### config.mk
export PLATFORM = asap7
export DESIGN_NAME = pea_invoke_ctrl
export DESIGN_NICKNAME = d
export VERILOG_FILES = /design/src/rtl/pea_pkg.sv /design/src/rtl/pea_resource_check.sv /design/src/rtl/pea_invoke_ctrl.sv
export SDC_FILE = /design/constraint.sdc
export NUM_CORES = 1
export LEC_CHECK = 0
export BUFFER_PORTS_ARGS = -buffer_cell BUFx2_ASAP7_75t_R
export CAP_MARGIN = 20
export CELL_PAD_IN_SITES_DETAIL_PLACEMENT = 1
export CELL_PAD_IN_SITES_GLOBAL_PLACEMENT = 1
export CORE_MARGIN = 1
export CORE_UTILIZATION = 38
export CORNER = BC
export CTS_CLUSTER_DIAMETER = 5
export DETAILED_ROUTE_END_ITERATION = 8
export PLACE_DENSITY_LB_ADDON = 0.25
export SLEW_MARGIN = 5
export SYNTH_ARGS = -nofsm -noshare
export SYNTH_HDL_FRONTEND = slang
export SYNTH_SLANG_ARGS = --single-unit
export TNS_END_PERCENT = 5
### constraint.sdc
# times in ps, capacitances in fF
create_clock -name clk -period 610 [get_ports clk]
set_clock_uncertainty 5 [all_clocks]
set_input_delay 61 -clock clk [delete_from_list [all_inputs] [get_ports clk]]
set_output_delay 61 -clock clk [all_outputs]
set_load 2 [all_outputs]
### src/rtl/pea_pkg.sv
// Shared definitions for the PEA invoke controller: opcodes, next-mode
// encodings, FSM states, command word field positions and a log2 helper.
package pea_pkg;

    localparam logic [2:0] OP_STP = 3'd0;
    localparam logic [2:0] OP_EVP = 3'd1;
    localparam logic [2:0] OP_EVB = 3'd2;
    localparam logic [2:0] OP_RST = 3'd3;

    localparam logic [1:0] SETUP_INSTR = 2'b00;
    localparam logic [1:0] INSTR       = 2'b01;

    // Command word: [2:0] opcode, [7:3] arg2, [10:8] arg1, upper bits reserved
    localparam int CMD_OPC_LSB  = 0;
    localparam int CMD_ARG2_LSB = 3;
    localparam int CMD_ARG1_LSB = 8;
    localparam int CMD_RSVD_LSB = 11;

    typedef enum logic [2:0] {
        ST_SETUP  = 3'd0,
        ST_FETCH  = 3'd1,
        ST_DECODE = 3'd2,
        ST_CHECK  = 3'd3,
        ST_FIRE   = 3'd4,
        ST_WAIT   = 3'd5
    } pea_state_e;

    // Ceiling log2, used to size FIFO pointers from the buffer depth
    function automatic int log2(input int value);
        int r;
        r = 0;
        for (int i = 0; i < 31; i++) begin
            if ((1 << i) < value) r = i + 1;
        end
        return r;
    endfunction

endpackage

### src/rtl/pea_resource_check.sv
// Combinational resource gate: data FIFO occupancy (modulo pointer
// difference) compared against what the latched mode needs.
module pea_resource_check
    import pea_pkg::*;
#(
    parameter int ADDR_W = 10
) (
    input  logic [ADDR_W-1:0] dat_wr_addr,
    input  logic [ADDR_W-1:0] dat_rd_addr,
    input  logic [ADDR_W-1:0] result_free_space,
    input  logic [ADDR_W-1:0] status_free_space,
    input  logic [2:0]        mode,
    input  logic [4:0]        arg2,
    output logic              ready
);

    logic [ADDR_W-1:0] dat_occ;
    logic [ADDR_W-1:0] arg2_ext;

    // Pointer subtraction wraps naturally at ADDR_W bits
    assign dat_occ  = dat_wr_addr - dat_rd_addr;
    assign arg2_ext = ADDR_W'(arg2);

    // Per-mode enable condition
    always_comb begin
        ready = 1'b0;
        case (mode)
            OP_STP:  ready = (dat_occ >= arg2_ext) && (result_free_space != '0);
            OP_EVP:  ready = (dat_occ != '0) && (result_free_space != '0)
                             && (status_free_space != '0);
            OP_EVB:  ready = (dat_occ >= arg2_ext) && (result_free_space >= arg2_ext)
                             && (status_free_space >= arg2_ext);
            OP_RST:  ready = 1'b1;
            default: ready = 1'b0;
        endcase
    end

endmodule

### src/rtl/pea_invoke_ctrl.sv
// Invoke FSM for the PEA core: pops a command, validates it, waits for
// FIFO resources, fires a one-cycle start and waits for done.
// Optional watchdog on the WAIT state: define PEA_WATCHDOG_EN.
//
// state  | meaning
// SETUP  | idle, waiting for a command word
// FETCH  | pop command, latch opcode/arg1/arg2
// DECODE | validate latched command, drop if invalid
// CHECK  | wait until data/result/status FIFOs allow the mode
// FIRE   | one-cycle core_start
// WAIT   | wait for core_done (or watchdog expiry)
module pea_invoke_ctrl
    import pea_pkg::*;
#(
    parameter int word_size   = 16,
    parameter int buffer_size = 1024,
    parameter int WD_CYCLES   = 65535,
    localparam int ADDR_W     = log2(buffer_size)
) (
    input  logic                 clk,
    input  logic                 rst,
    input  logic [ADDR_W-1:0]    cmd_wr_addr,
    input  logic [ADDR_W-1:0]    cmd_rd_addr,
    input  logic [word_size-1:0] cmd_data,
    output logic                 cmd_rd_en,
    input  logic [ADDR_W-1:0]    dat_wr_addr,
    input  logic [ADDR_W-1:0]    dat_rd_addr,
    input  logic [ADDR_W-1:0]    result_free_space,
    input  logic [ADDR_W-1:0]    status_free_space,
    output logic                 core_start,
    output logic [7:0]           core_mode,
    output logic [2:0]           core_arg1,
    output logic [4:0]           core_arg2,
    input  logic                 core_done,
    output logic [1:0]           next_mode_out,
    output logic                 busy,
    output logic                 err_invalid,
    output logic                 err_timeout
);

    pea_state_e        state_q, state_d;
    logic [2:0]        mode_q, mode_d;
    logic [2:0]        arg1_q, arg1_d;
    logic [4:0]        arg2_q, arg2_d;
    logic [ADDR_W-1:0] cmd_occ;
    logic              res_ready;
    logic              cmd_invalid;
    logic              unused_rsvd;

`ifdef PEA_WATCHDOG_EN
    logic [15:0]       wd_q, wd_d;
`else
    logic [15:0]       unused_wd_limit;
    assign unused_wd_limit = 16'(WD_CYCLES);
    assign err_timeout     = 1'b0;
`endif

    assign cmd_occ     = cmd_wr_addr - cmd_rd_addr;
    assign unused_rsvd = ^cmd_data[word_size-1:CMD_RSVD_LSB];
    assign cmd_invalid = mode_q[2]
                         || (((mode_q == OP_STP) || (mode_q == OP_EVB)) && (arg2_q == '0));

    assign core_mode = {5'b0, mode_q};
    assign core_arg1 = arg1_q;
    assign core_arg2 = arg2_q;

    pea_resource_check #(.ADDR_W(ADDR_W)) u_res_check (
        .dat_wr_addr       (dat_wr_addr),
        .dat_rd_addr       (dat_rd_addr),
        .result_free_space (result_free_space),
        .status_free_space (status_free_space),
        .mode              (mode_q),
        .arg2              (arg2_q),
        .ready             (res_ready)
    );

    // State, latched command fields and watchdog counter
    always_ff @(posedge clk) begin
        if (!rst) begin
            state_q <= ST_SETUP;
            mode_q  <= '0;
            arg1_q  <= '0;
            arg2_q  <= '0;
`ifdef PEA_WATCHDOG_EN
            wd_q    <= '0;
`endif
        end else begin
            state_q <= state_d;
            mode_q  <= mode_d;
            arg1_q  <= arg1_d;
            arg2_q  <= arg2_d;
`ifdef PEA_WATCHDOG_EN
            wd_q    <= wd_d;
`endif
        end
    end

    // Next-state logic and Moore-style outputs
    always_comb begin
        state_d       = state_q;
        mode_d        = mode_q;
        arg1_d        = arg1_q;
        arg2_d        = arg2_q;
        cmd_rd_en     = 1'b0;
        core_start    = 1'b0;
        busy          = 1'b1;
        next_mode_out = INSTR;
        err_invalid   = 1'b0;
`ifdef PEA_WATCHDOG_EN
        wd_d          = wd_q;
        err_timeout   = 1'b0;
`endif
        case (state_q)
            ST_SETUP: begin
                busy          = 1'b0;
                next_mode_out = SETUP_INSTR;
                if (cmd_occ != '0) state_d = ST_FETCH;
            end
            ST_FETCH: begin
                next_mode_out = SETUP_INSTR;
                cmd_rd_en     = 1'b1;
                mode_d        = cmd_data[CMD_OPC_LSB +: 3];
                arg2_d        = cmd_data[CMD_ARG2_LSB +: 5];
                arg1_d        = cmd_data[CMD_ARG1_LSB +: 3];
                state_d       = ST_DECODE;
            end
            ST_DECODE: begin
                if (cmd_invalid) begin
                    err_invalid = 1'b1;
                    state_d     = ST_SETUP;
                end else begin
                    state_d     = ST_CHECK;
                end
            end
            ST_CHECK: begin
                if (res_ready) state_d = ST_FIRE;
            end
            ST_FIRE: begin
                core_start = 1'b1;
                state_d    = ST_WAIT;
`ifdef PEA_WATCHDOG_EN
                wd_d       = '0;
`endif
            end
            ST_WAIT: begin
                if (core_done) begin
                    state_d = ST_SETUP;
`ifdef PEA_WATCHDOG_EN
                end else if (wd_q == 16'(WD_CYCLES)) begin
                    err_timeout = 1'b1;
                    state_d     = ST_SETUP;
                end else begin
                    wd_d = wd_q + 16'd1;
`endif
                end
            end
            default: state_d = ST_SETUP;
        endcase
    end

endmodule

==> flow_summary.yaml, run 1 <==
worst_setup_path:
  path_cells: "BUFx2, XNOR2x1, OA211x2, OA31x2, OAI21x1, AO22x1, FAx1, XOR2x2, XNOR2x2, OR5x1, AO221x1, OA21x2, OA211x2, AOI211x1, OA211x2"
  critical_path_class: "in2reg"
  slowest_stage: "OA211x2"
  endpoint_kind: "register"
  cpPeakStageDelay_ps: 30
  critPathBufInv: 1
  path_delay_family: "compound AO/OA/AOI/OAI gates"
  r2r_start: "state_q[2]"
  crit_path_max_fanout: 5
  cp-start-kind: "primary input"
  worstSetupStartpoint: "cmd_wr_addr[4]"
  crit_top_cell: "OA211x2"
  crit_arrival_ps: 398
  cp.required_ps: 629
finish:
  design_area_sq_um: 35.7
  layout_common_cells: "BUFx2 (92), INVx1 (38), OA211x2 (18)"
  area_growth_pct: 28.3
  drive_gt1_frac: 0.550
  final_common_cell: "BUFx2"
  post-route-util: 0.500
  fin_nets: 413
  fillers: 578
  fin_cells: 393
  antenna-diode-count: 0
timing:
  finalWorstSetupSlack_ps: 230
  fin_tns_setup_ps: 0
  hold_slack_ps: 46.5
  setup_viol: 0
  tightestPinTransition_ps: 102
  hold_viol: 0
  layout_min_cycle_time_ps: 380
  max_freq_mhz: 2630
  final-max-slew-violation-count: 0
  slew_headroom: 0.680
  post-route-period-util: 0.622
  rsz0062_at_grt: "no"
power:
  p_leak_nw: 22.7
  power_density_mw_per_mm2: 6590
  power.total_mw: 0.236
  irDropWorstVdd_uv: 1560
run_status:
  status: "completed"
clocking:
  cts_setup_buffers: 0
  cts_buffers: 3
  cts_tree: "built"
  clock_sinks: 14
  clkSlewWorstSetupHoldPaths_ps: 18
  cts_hold_buf: 0
  cts_resized: 0
  cts_htree_levels: 1
  clockBufferDepth: 2
  clockRootBuffer: "BUFx2"
  clk_latency_ps: 31
drt:
  drt_iter0_drc: 110
  vias: 2521
  wl_per_cell_um: 1.69
  remaining_drc_errors: 0
  wirelength_um: 663
  drt_pass1_iterations: 4
  viasPerCell: 6.41
  ant_nets: 0
  wl_m3_um: 300
  m2Wirelength_um: 243
  route.m4.wl_um: 65
synth:
  yosys.area_share.simple: 0.252
  synthAdderAreaFrac: 0.0592
  synth_compound_area_frac: 0.305
  synth_area_sq_um: 27.8
  synth_xor_area_frac: 0.140
  synth_comb_area_leader: "compound AO/OA/AOI/OAI gates"
  ys_seq_area_frac: 0.147
  ys.flop_type: "DFFHQNx1"
  synth_area_per_cell_sq_um: 0.114
  yosys_warnings: 1
  synthDistinctLibCells: 37
  async_flop_share: 0
  ys_ff_latch: 14
  synth_cells: 245
floorplan:
  fp.dieW_um: 10.6
  start_util: 0.390
  io_pins: 102
  rows: 31
  core_sq_um: 71.4
  dieArea_sq_um: 111
  die_h_um: 10.6
place:
  dpl.hpwl_um: 581
  io_buffers: 89
  placed_cell_area_sq_um: 35.5
  dp_slack_ps: 193
  place.gp.congestion: 0.542
  placed_cells: 390
global_route:
  track_usage: 0.0711
  grt_max_degree: 20
  grt_first_pass_wirelength_um: 1060
  grt_remaining_overflow: 0
  grt_pass1_vias: 2580
hold_path:
  hp-class: "reg2reg"
  hold_start: "core_arg1[0]"
run:
  cap_violations: 0
logic make-up (layout without fill, tap and decap cells):
family	after synthesis	after routing
fa+ha+maj	12	12
simple gates	74	74
other cells	1	7
compound gates	69	69
flops	14	14
xor+xnor	24	24
buf+inv	51	131
power by group:
part / switching, mW / internal [mW]
Sequential: 0.0151 / 0.0530
Clock: 0.0110 / 0.00670
Combinational: 0.0660 / 0.0837
Total: 0.0921 / 0.143
area by class of cell:
| class | count | area [sq um] | area share |
|---|---|---|---|
| multi-input combinational | 179 | 21.1 | 0.590 |
| clock buffer | 3 | 0.219 | 0.00612 |
| inverter | 39 | 1.74 | 0.0486 |
| timing repair buffer | 89 | 6.49 | 0.182 |
| tie | 7 | 0.306 | 0.00857 |
| tap | 62 | 1.81 | 0.0506 |
| sequential | 14 | 4.08 | 0.114 |
sequential cells by signal (all words and copies together), names as in the netlist:
register	cells
core_arg2	5
mode_q	3
core_arg1	3
state_q	3
layer usage:
| metal | part of all wire | global-route usage |
|---|---|---|
| M6 | 0 | 0 |
| M4 | 0.098 | 0.0274 |
| M3 | 0.45 | 0.142 |
| M2 | 0.37 | 0.144 |
| M5 | 0.081 | 0.0331 |
| M7 | 0 | 0 |
synthesized netlist by cell type, types with 3 or more instances:
library cell / n / area share
OR5x1: 7 / 0.029
OR3x1: 16 / 0.050
AO21x1: 11 / 0.035
AO22x1: 5 / 0.024
OA21x2: 12 / 0.044
OR2x2: 11 / 0.035
INVx1: 38 / 0.060
MAJx2: 11 / 0.052
DFFHQNx1: 14 / 0.15
AND3x1: 7 / 0.022
NAND2x1: 14 / 0.044
AND2x2: 11 / 0.035
OA211x2: 18 / 0.075
XNOR2x2: 15 / 0.086
XOR2x2: 5 / 0.029
BUFx2: 11 / 0.029
OA31x2: 3 / 0.024
AO221x1: 7 / 0.037
XNOR2x1: 4 / 0.025
AOI21x1: 3 / 0.013
tightest hold or removal path: stages, from the launching register on:
cell	delay (ps)
DFFHQNx1	36
INVx1	7
OA211x2	21
final timing paths:
check                                     to  slack, ps  depth (start not counted)
worst min-delay path            core_arg1[0]         46                          2
worst max register to register    state_q[1]        312                          9
worst min register to register  core_arg1[0]         46                          2
worst max-delay path              state_q[1]        230                         15
Power figures use the tool's default switching activity.
==> run 2, diff against run 1 <==
--- a/config.mk
+++ b/config.mk
@@ -5,12 +5,13 @@
 export SDC_FILE = /design/constraint.sdc
 export NUM_CORES = 1
 export LEC_CHECK = 0
+export ABC_AREA = 1
 export BUFFER_PORTS_ARGS = -buffer_cell BUFx2_ASAP7_75t_R
 export CAP_MARGIN = 20
 export CELL_PAD_IN_SITES_DETAIL_PLACEMENT = 1
 export CELL_PAD_IN_SITES_GLOBAL_PLACEMENT = 1
 export CORE_MARGIN = 1
-export CORE_UTILIZATION = 38
+export CORE_UTILIZATION = 33
 export CORNER = BC
 export CTS_CLUSTER_DIAMETER = 5
 export DETAILED_ROUTE_END_ITERATION = 8
==> constraint.sdc (replaced) <==
# times in ps, capacitances in fF
create_clock -name clk -period 320 [get_ports clk]
set_clock_uncertainty 5 [all_clocks]
set_input_delay 32 -clock clk [delete_from_list [all_inputs] [get_ports clk]]
set_output_delay 32 -clock clk [all_outputs]
set_load 2 [all_outputs]
==> run 2 against run 1 <==
Net effect:
- clock power rose by 140%
- critical path depth increased by 1
- flip-flop and latch count unchanged
- final area rose by 10%
- synthesized area increased by 12%
- routed wire length is 2.9% higher
- worst setup slack got worse by 170 ps
- count of clock-buffer cells in the layout is 1 higher
- core utilization fell by 6.8 points
- synthesized cell count increased by 21%
- combinational power up 120%
- cell count up 15%
- critical endpoint is now state_q[2]
- largest cell class unchanged
- largest power group unchanged
==> flow_summary.yaml, run 2 <==
run_status:
  status: "completed"
global_route:
  grt_pass1_vias: 2752
  grt_max_degree: 18
  grt_remaining_overflow: 0
  grt_first_pass_wirelength_um: 1140
  track_usage: 0.0621
drt:
  drt_pass1_iterations: 4
  vias: 2612
  remaining_drc_errors: 0
  drt_iter0_drc: 29
  ant_nets: 0
  viasPerCell: 5.78
  wl_per_cell_um: 1.51
  wirelength_um: 682
worst_setup_path:
  cpPeakStageDelay_ps: 30
  path_delay_family: "compound AO/OA/AOI/OAI gates"
  crit_path_max_fanout: 3
  endpoint_kind: "register"
  path_cells: "BUFx2, XNOR2x2, OA21x2, AND2x2, AOI21x1, OAI21x1, INVx2, FAx1, INVx1, AND3x1, AND4x1, NAND3x1, OA21x2, INVx1, OAI21x1, AOI21x1"
  critPathBufInv: 4
  cp.required_ps: 338
  crit_arrival_ps: 280
  critical_path_class: "in2reg"
  cp-start-kind: "primary input"
  slowest_stage: "FAx1"
synth:
  ys_ff_latch: 14
  synth_area_sq_um: 31.3
  yosys_warnings: 1
  synth_top_area_share: 0.131
  synth_comb_area_leader: "simple AND/OR/NAND/NOR gates"
  ys_seq_area_frac: 0.131
  synth_area_per_cell_sq_um: 0.106
  synth_xor_area_frac: 0.139
  yosysTopAreaCell: "DFFHQNx1"
  async_flop_share: 0
  synth_compound_area_frac: 0.277
  synthAdderAreaFrac: 0.0359
  synth.top_cells.by_count: "INVx1 (56), NOR2x1 (27), OAI21x1 (21), XOR2x2 (20), NAND2x1 (19)"
  synth_most_common_cell: "INVx1"
  yosys.area_share.simple: 0.292
  synthDistinctLibCells: 35
  netlist_top_cells_area: "DFFHQNx1 (13%), XOR2x2 (10%), INVx1 (7.8%), OAI21x1 (7.8%), NOR2x1 (7.6%)"
  synth_cells: 296
  ys.flop_type: "DFFHQNx1"
place:
  place.gp.congestion: 0.542
  dpl.hpwl_um: 623
  io_buffers: 89
floorplan:
  core_sq_um: 91.3
  io_pins: 102
  dieArea_sq_um: 138
  die_h_um: 11.7
  start_util: 0.342
  rows: 35
  fp.dieW_um: 11.7
hold_path:
  hp-class: "in2reg"
timing:
  post-route-period-util: 0.819
  rsz0062_at_grt: "no"
  hold_viol: 0
  max_freq_mhz: 3810
  tightestPinTransition_ps: 67.4
  final-max-slew-violation-count: 0
  setup_viol: 0
  slew_headroom: 0.789
  layout_min_cycle_time_ps: 262
  fin_tns_setup_ps: 0
power:
  irDropWorstVdd_uv: 2980
  power_density_mw_per_mm2: 12800
  power.total_mw: 0.503
  p_leak_nw: 24.7
finish:
  largest_reg_flops: 5
  fillers: 697
  area_growth_pct: 26.2
  fin_nets: 463
  antenna-diode-count: 0
  final_common_cell: "BUFx2"
  layout_common_cells: "BUFx2 (92), INVx1 (56), NOR2x1 (27)"
  regArea_sq_um: 4.08
  drive_gt1_frac: 0.453
  multiInputGateArea_sq_um: 23.3
clocking:
  clkSlewWorstSetupHoldPaths_ps: 19
  cts_htree_levels: 1
  cts_buffers: 3
  cts_hold_buf: 0
  clockBufferDepth: 2
  clock_sinks: 14
  clk_latency_ps: 32
  cts_setup_buffers: 0
  cts_resized: 0
  clockRootBuffer: "BUFx2"
  cts_tree: "built"
run:
  cap_violations: 0
[run 2: cell types whose count changed after synthesis, moves of 9 or more]
cell,previous run,this run
XNOR2x2,15,6
OR3x1,16,0
AOI21x1,3,17
OR4x1,2,12
XOR2x2,5,20
INVx1,38,56
OAI21x1,2,21
NOR2x1,0,27
[run 2: metrics by stage]
step	util	cell area (sq um)	setup WS (ps)	hold slack [ps]	cells
after floorplan	-	31.5	46.9	39.9	302
after global placement	0.428	39.1	21.2	42.6	448
after detailed placement	0.428	39.1	19.4	43.1	448
after CTS	0.432	39.5	56.8	17.6	452
after global routing	0.432	39.5	46.9	18.0	452
final	0.432	39.5	57.8	18.3	452
[run 2: cell families (layout without fill, tap and decap cells)]
group,Yosys count,after routing
other cells,1,7
buf+inv,77,157
flops,14,14
simple gates,94,94
fa+ha+maj,8,8
xor+xnor,27,27
compound gates,75,75
[run 2: cell type report]
| type | instances | area share |
|---|---|---|
| Clock buffer | 4 | 0.00850 |
| Inverter | 63 | 0.0728 |
| Multi-Input combinational cell | 204 | 0.589 |
| Sequential cell | 14 | 0.103 |
| Tap cell | 70 | 0.0517 |
| Tie cell | 7 | 0.00776 |
| Timing Repair Buffer | 90 | 0.167 |
[run 2: final timing paths]
kind / startpoint / slack (ps) / endpoint / cells after the start
worst max-delay path: cmd_wr_addr[4] / 58 / state_q[2] / 16
worst min register to register: state_q[2] / 42 / state_q[2] / 1
worst min-delay path: rst / 18 / state_q[2] / 3
worst max register to register: core_arg2[0] / 101 / state_q[1] / 12
[run 2: per-layer routing]
metal  wire length (um)  global-route usage
M4                   70              0.0285
M2                  256               0.127
M6                    0                   0
M3                  302               0.121
M5                   53              0.0268
M7                    0                   0
[run 2: where the power goes]
part           internal [mW]  switching (mW)  leakage, nW
clock                 0.0202          0.0227        0.217
sequential             0.100          0.0236         2.26
combinational          0.162           0.175         22.2
[run 2: worst register-to-register path, stage delays in order (launching register included)]
cell,delay [ps]
DFFHQNx1,47
OR2x2,21
MAJx2,18
AO21x1,17
NAND2x1,9
AOI21x1,7
AO21x1,19
NAND2x1,10
AOI21x1,13
INVx2,8
AOI21x1,11
OAI21x1,12
AND2x4,14
==> run 3, diff against run 2 <==
==> constraint.sdc (replaced) <==
# times in ps, capacitances in fF
create_clock -name clk -period 240 [get_ports clk]
set_clock_uncertainty 5 [all_clocks]
set_input_delay 24 -clock clk [delete_from_list [all_inputs] [get_ports clk]]
set_output_delay 24 -clock clk [all_outputs]
set_load 2 [all_outputs]
==> run 3 against run 2 <==
Net effect:
- critical path depth did not move
- die area is the same
- routed wire length is 6.3% higher
- flip-flop and latch count unchanged
- cell count rose by 7.1%
- hold slack got worse by 6.7 ps
==> flow_summary.yaml, run 3 (same netlist as run 2, synthesis figures left out) <==
finish:
  design_area_sq_um: 42.4
  fin_nets: 495
  fillers: 729
  layout_common_cells: "BUFx2 (90), INVx1 (55), BUFx3 (33)"
  antenna-diode-count: 0
  largest_reg_flops: 5
  drive_gt1_frac: 0.498
  final_common_cell: "BUFx2"
  area_growth_pct: 35.7
  post-route-util: 0.464
worst_setup_path:
  r2r_cells: 12
  cp.required_ps: 258
  r2r_start: "core_arg2[0]"
  crit_path_max_fanout: 2
  reg2reg_to: "state_q[1]"
  endpoint_kind: "register"
  cp-start-kind: "primary input"
  worstSetupStartpoint: "cmd_wr_addr[4]"
  critPathCapture: "state_q[2]"
  reg2reg_slack_ps: 20
  critical_path_class: "in2reg"
  crit_arrival_ps: 256
power:
  p_int_mw: 0.403
  p_leak_nw: 27.5
  power.total_mw: 0.706
  p_clk_frac: 0.082
  power_switching_mw: 0.303
  power_density_mw_per_mm2: 16600
  irDropWorstVdd_uv: 3950
  combPwrFrac: 0.688
  swShare: 0.430
  seq_power_share: 0.231
floorplan:
  rows: 35
  core_sq_um: 91.3
  io_pins: 102
  die_h_um: 11.7
  fp.dieW_um: 11.7
  start_util: 0.342
  dieArea_sq_um: 138
clocking:
  clockBufferDepth: 2
  cts_htree_levels: 1
  cts_tree: "built"
  cts_buffers: 3
  clk_latency_ps: 32
  clock_sinks: 14
  clkSlewWorstSetupHoldPaths_ps: 20
  cts_hold_buf: 0
  clockRootBuffer: "BUFx2"
timing:
  post-route-period-util: 0.994
  max_freq_mhz: 4190
  final-max-slew-violation-count: 0
  slew_headroom: 0.787
  finalWorstSetupSlack_ps: 1.42
  setup_viol: 0
  rsz0062_at_grt: "yes"
  layout_min_cycle_time_ps: 239
  hold_viol: 0
  hold_slack_ps: 11.6
  tightestPinTransition_ps: 68.2
global_route:
  grt_remaining_overflow: 0
  grt_first_pass_wirelength_um: 1210
  track_usage: 0.0653
  grt_pass1_vias: 3025
  grt_max_degree: 17
drt:
  drt_iter0_drc: 19
  drt_pass1_iterations: 4
  wirelength_um: 725
  ant_nets: 0
  remaining_drc_errors: 0
  vias: 2796
  viasPerCell: 5.78
  wl_per_cell_um: 1.50
place:
  placed_cell_area_sq_um: 41.8
  dp_slack_ps: -39.0
  dpl.hpwl_um: 663
  place.gp.congestion: 0.539
  io_buffers: 89
hold_path:
  hp-class: "in2reg"
run:
  cap_violations: 0
run_status:
  status: "completed"
run 3: cell types whose count changed in the layout (fill, tap and decap cells not counted), sizes merged:
cell,change
BUF,+32
run 3: area by class of cell:
cell class	count	area (sq um)	share of cell area
Clock buffer	4	0.335	0.00790
Inverter	63	2.89	0.0680
Tie cell	7	0.306	0.00722
Timing Repair Buffer	122	9.52	0.224
Sequential cell	14	4.08	0.0962
Tap cell	70	2.04	0.0481
Multi-Input combinational cell	204	23.3	0.548
run 3: worst min path at each step:
stage / start / endpoint / cells past startpoint
global placement: state_q[2] / state_q[2] / 1
CTS: rst / state_q[2] / 3
global route: rst / state_q[2] / 3
detailed placement: state_q[2] / state_q[2] / 1
finish: rst / state_q[0] / 3
floorplan: rst / core_arg2[2] / 1
run 3: repair_timing:
item | in CTS | in global routing
endpoints found under the setup margin | 1 | 2
pin swaps | 8 | 8
endpoints found under the hold margin | 0 | 0
setup buffers | 1 | 1
resized for setup | 2 | 4
run 3: power groups by stage:
stage | logic (mW) | clock network (mW) | registers [mW]
finish | 0.486 | 0.0577 | 0.163
global route | 0.511 | 0.0612 | 0.165
CTS | 0.490 | 0.0576 | 0.163
detailed placement | 0.487 | 0 | 0.167
global placement | 0.483 | 0 | 0.167
floorplan | 0.370 | 0 | 0.161
run 3: routing by layer:
| metal | vias up | GRT usage | wire (um) |
|---|---|---|---|
| M6 | 0 | 0 | 0 |
| M2 | 1439 | 0.130 | 276 |
| M4 | 45 | 0.0262 | 65 |
| M5 | 0 | 0.0231 | 45 |
| M3 | 125 | 0.137 | 338 |
| M1 | 1187 | - | - |
| M7 | - | 0 | 0 |
run 3: worst max-delay path, stage by stage:
cell and delay [ps]:
BUFx6f 9, XNOR2x2 21, OA21x2 17, AND2x2 15, AOI21x1 9, OAI21x1 12, INVx2 9, FAx1 32
INVx1 9, AND3x1 18, AND4x1 23, NAND3x1 10, OA21x2 20, INVx2 8, OAI21x1 9, AOI21x1 11
run 3: metrics by stage:
step                      instances  setup TNS, ps
after floorplan                 302          -43.1
after global placement          478          -66.8
after detailed placement        478          -77.2
after CTS                       483              0
after global routing            484          -13.3
final                           484              0
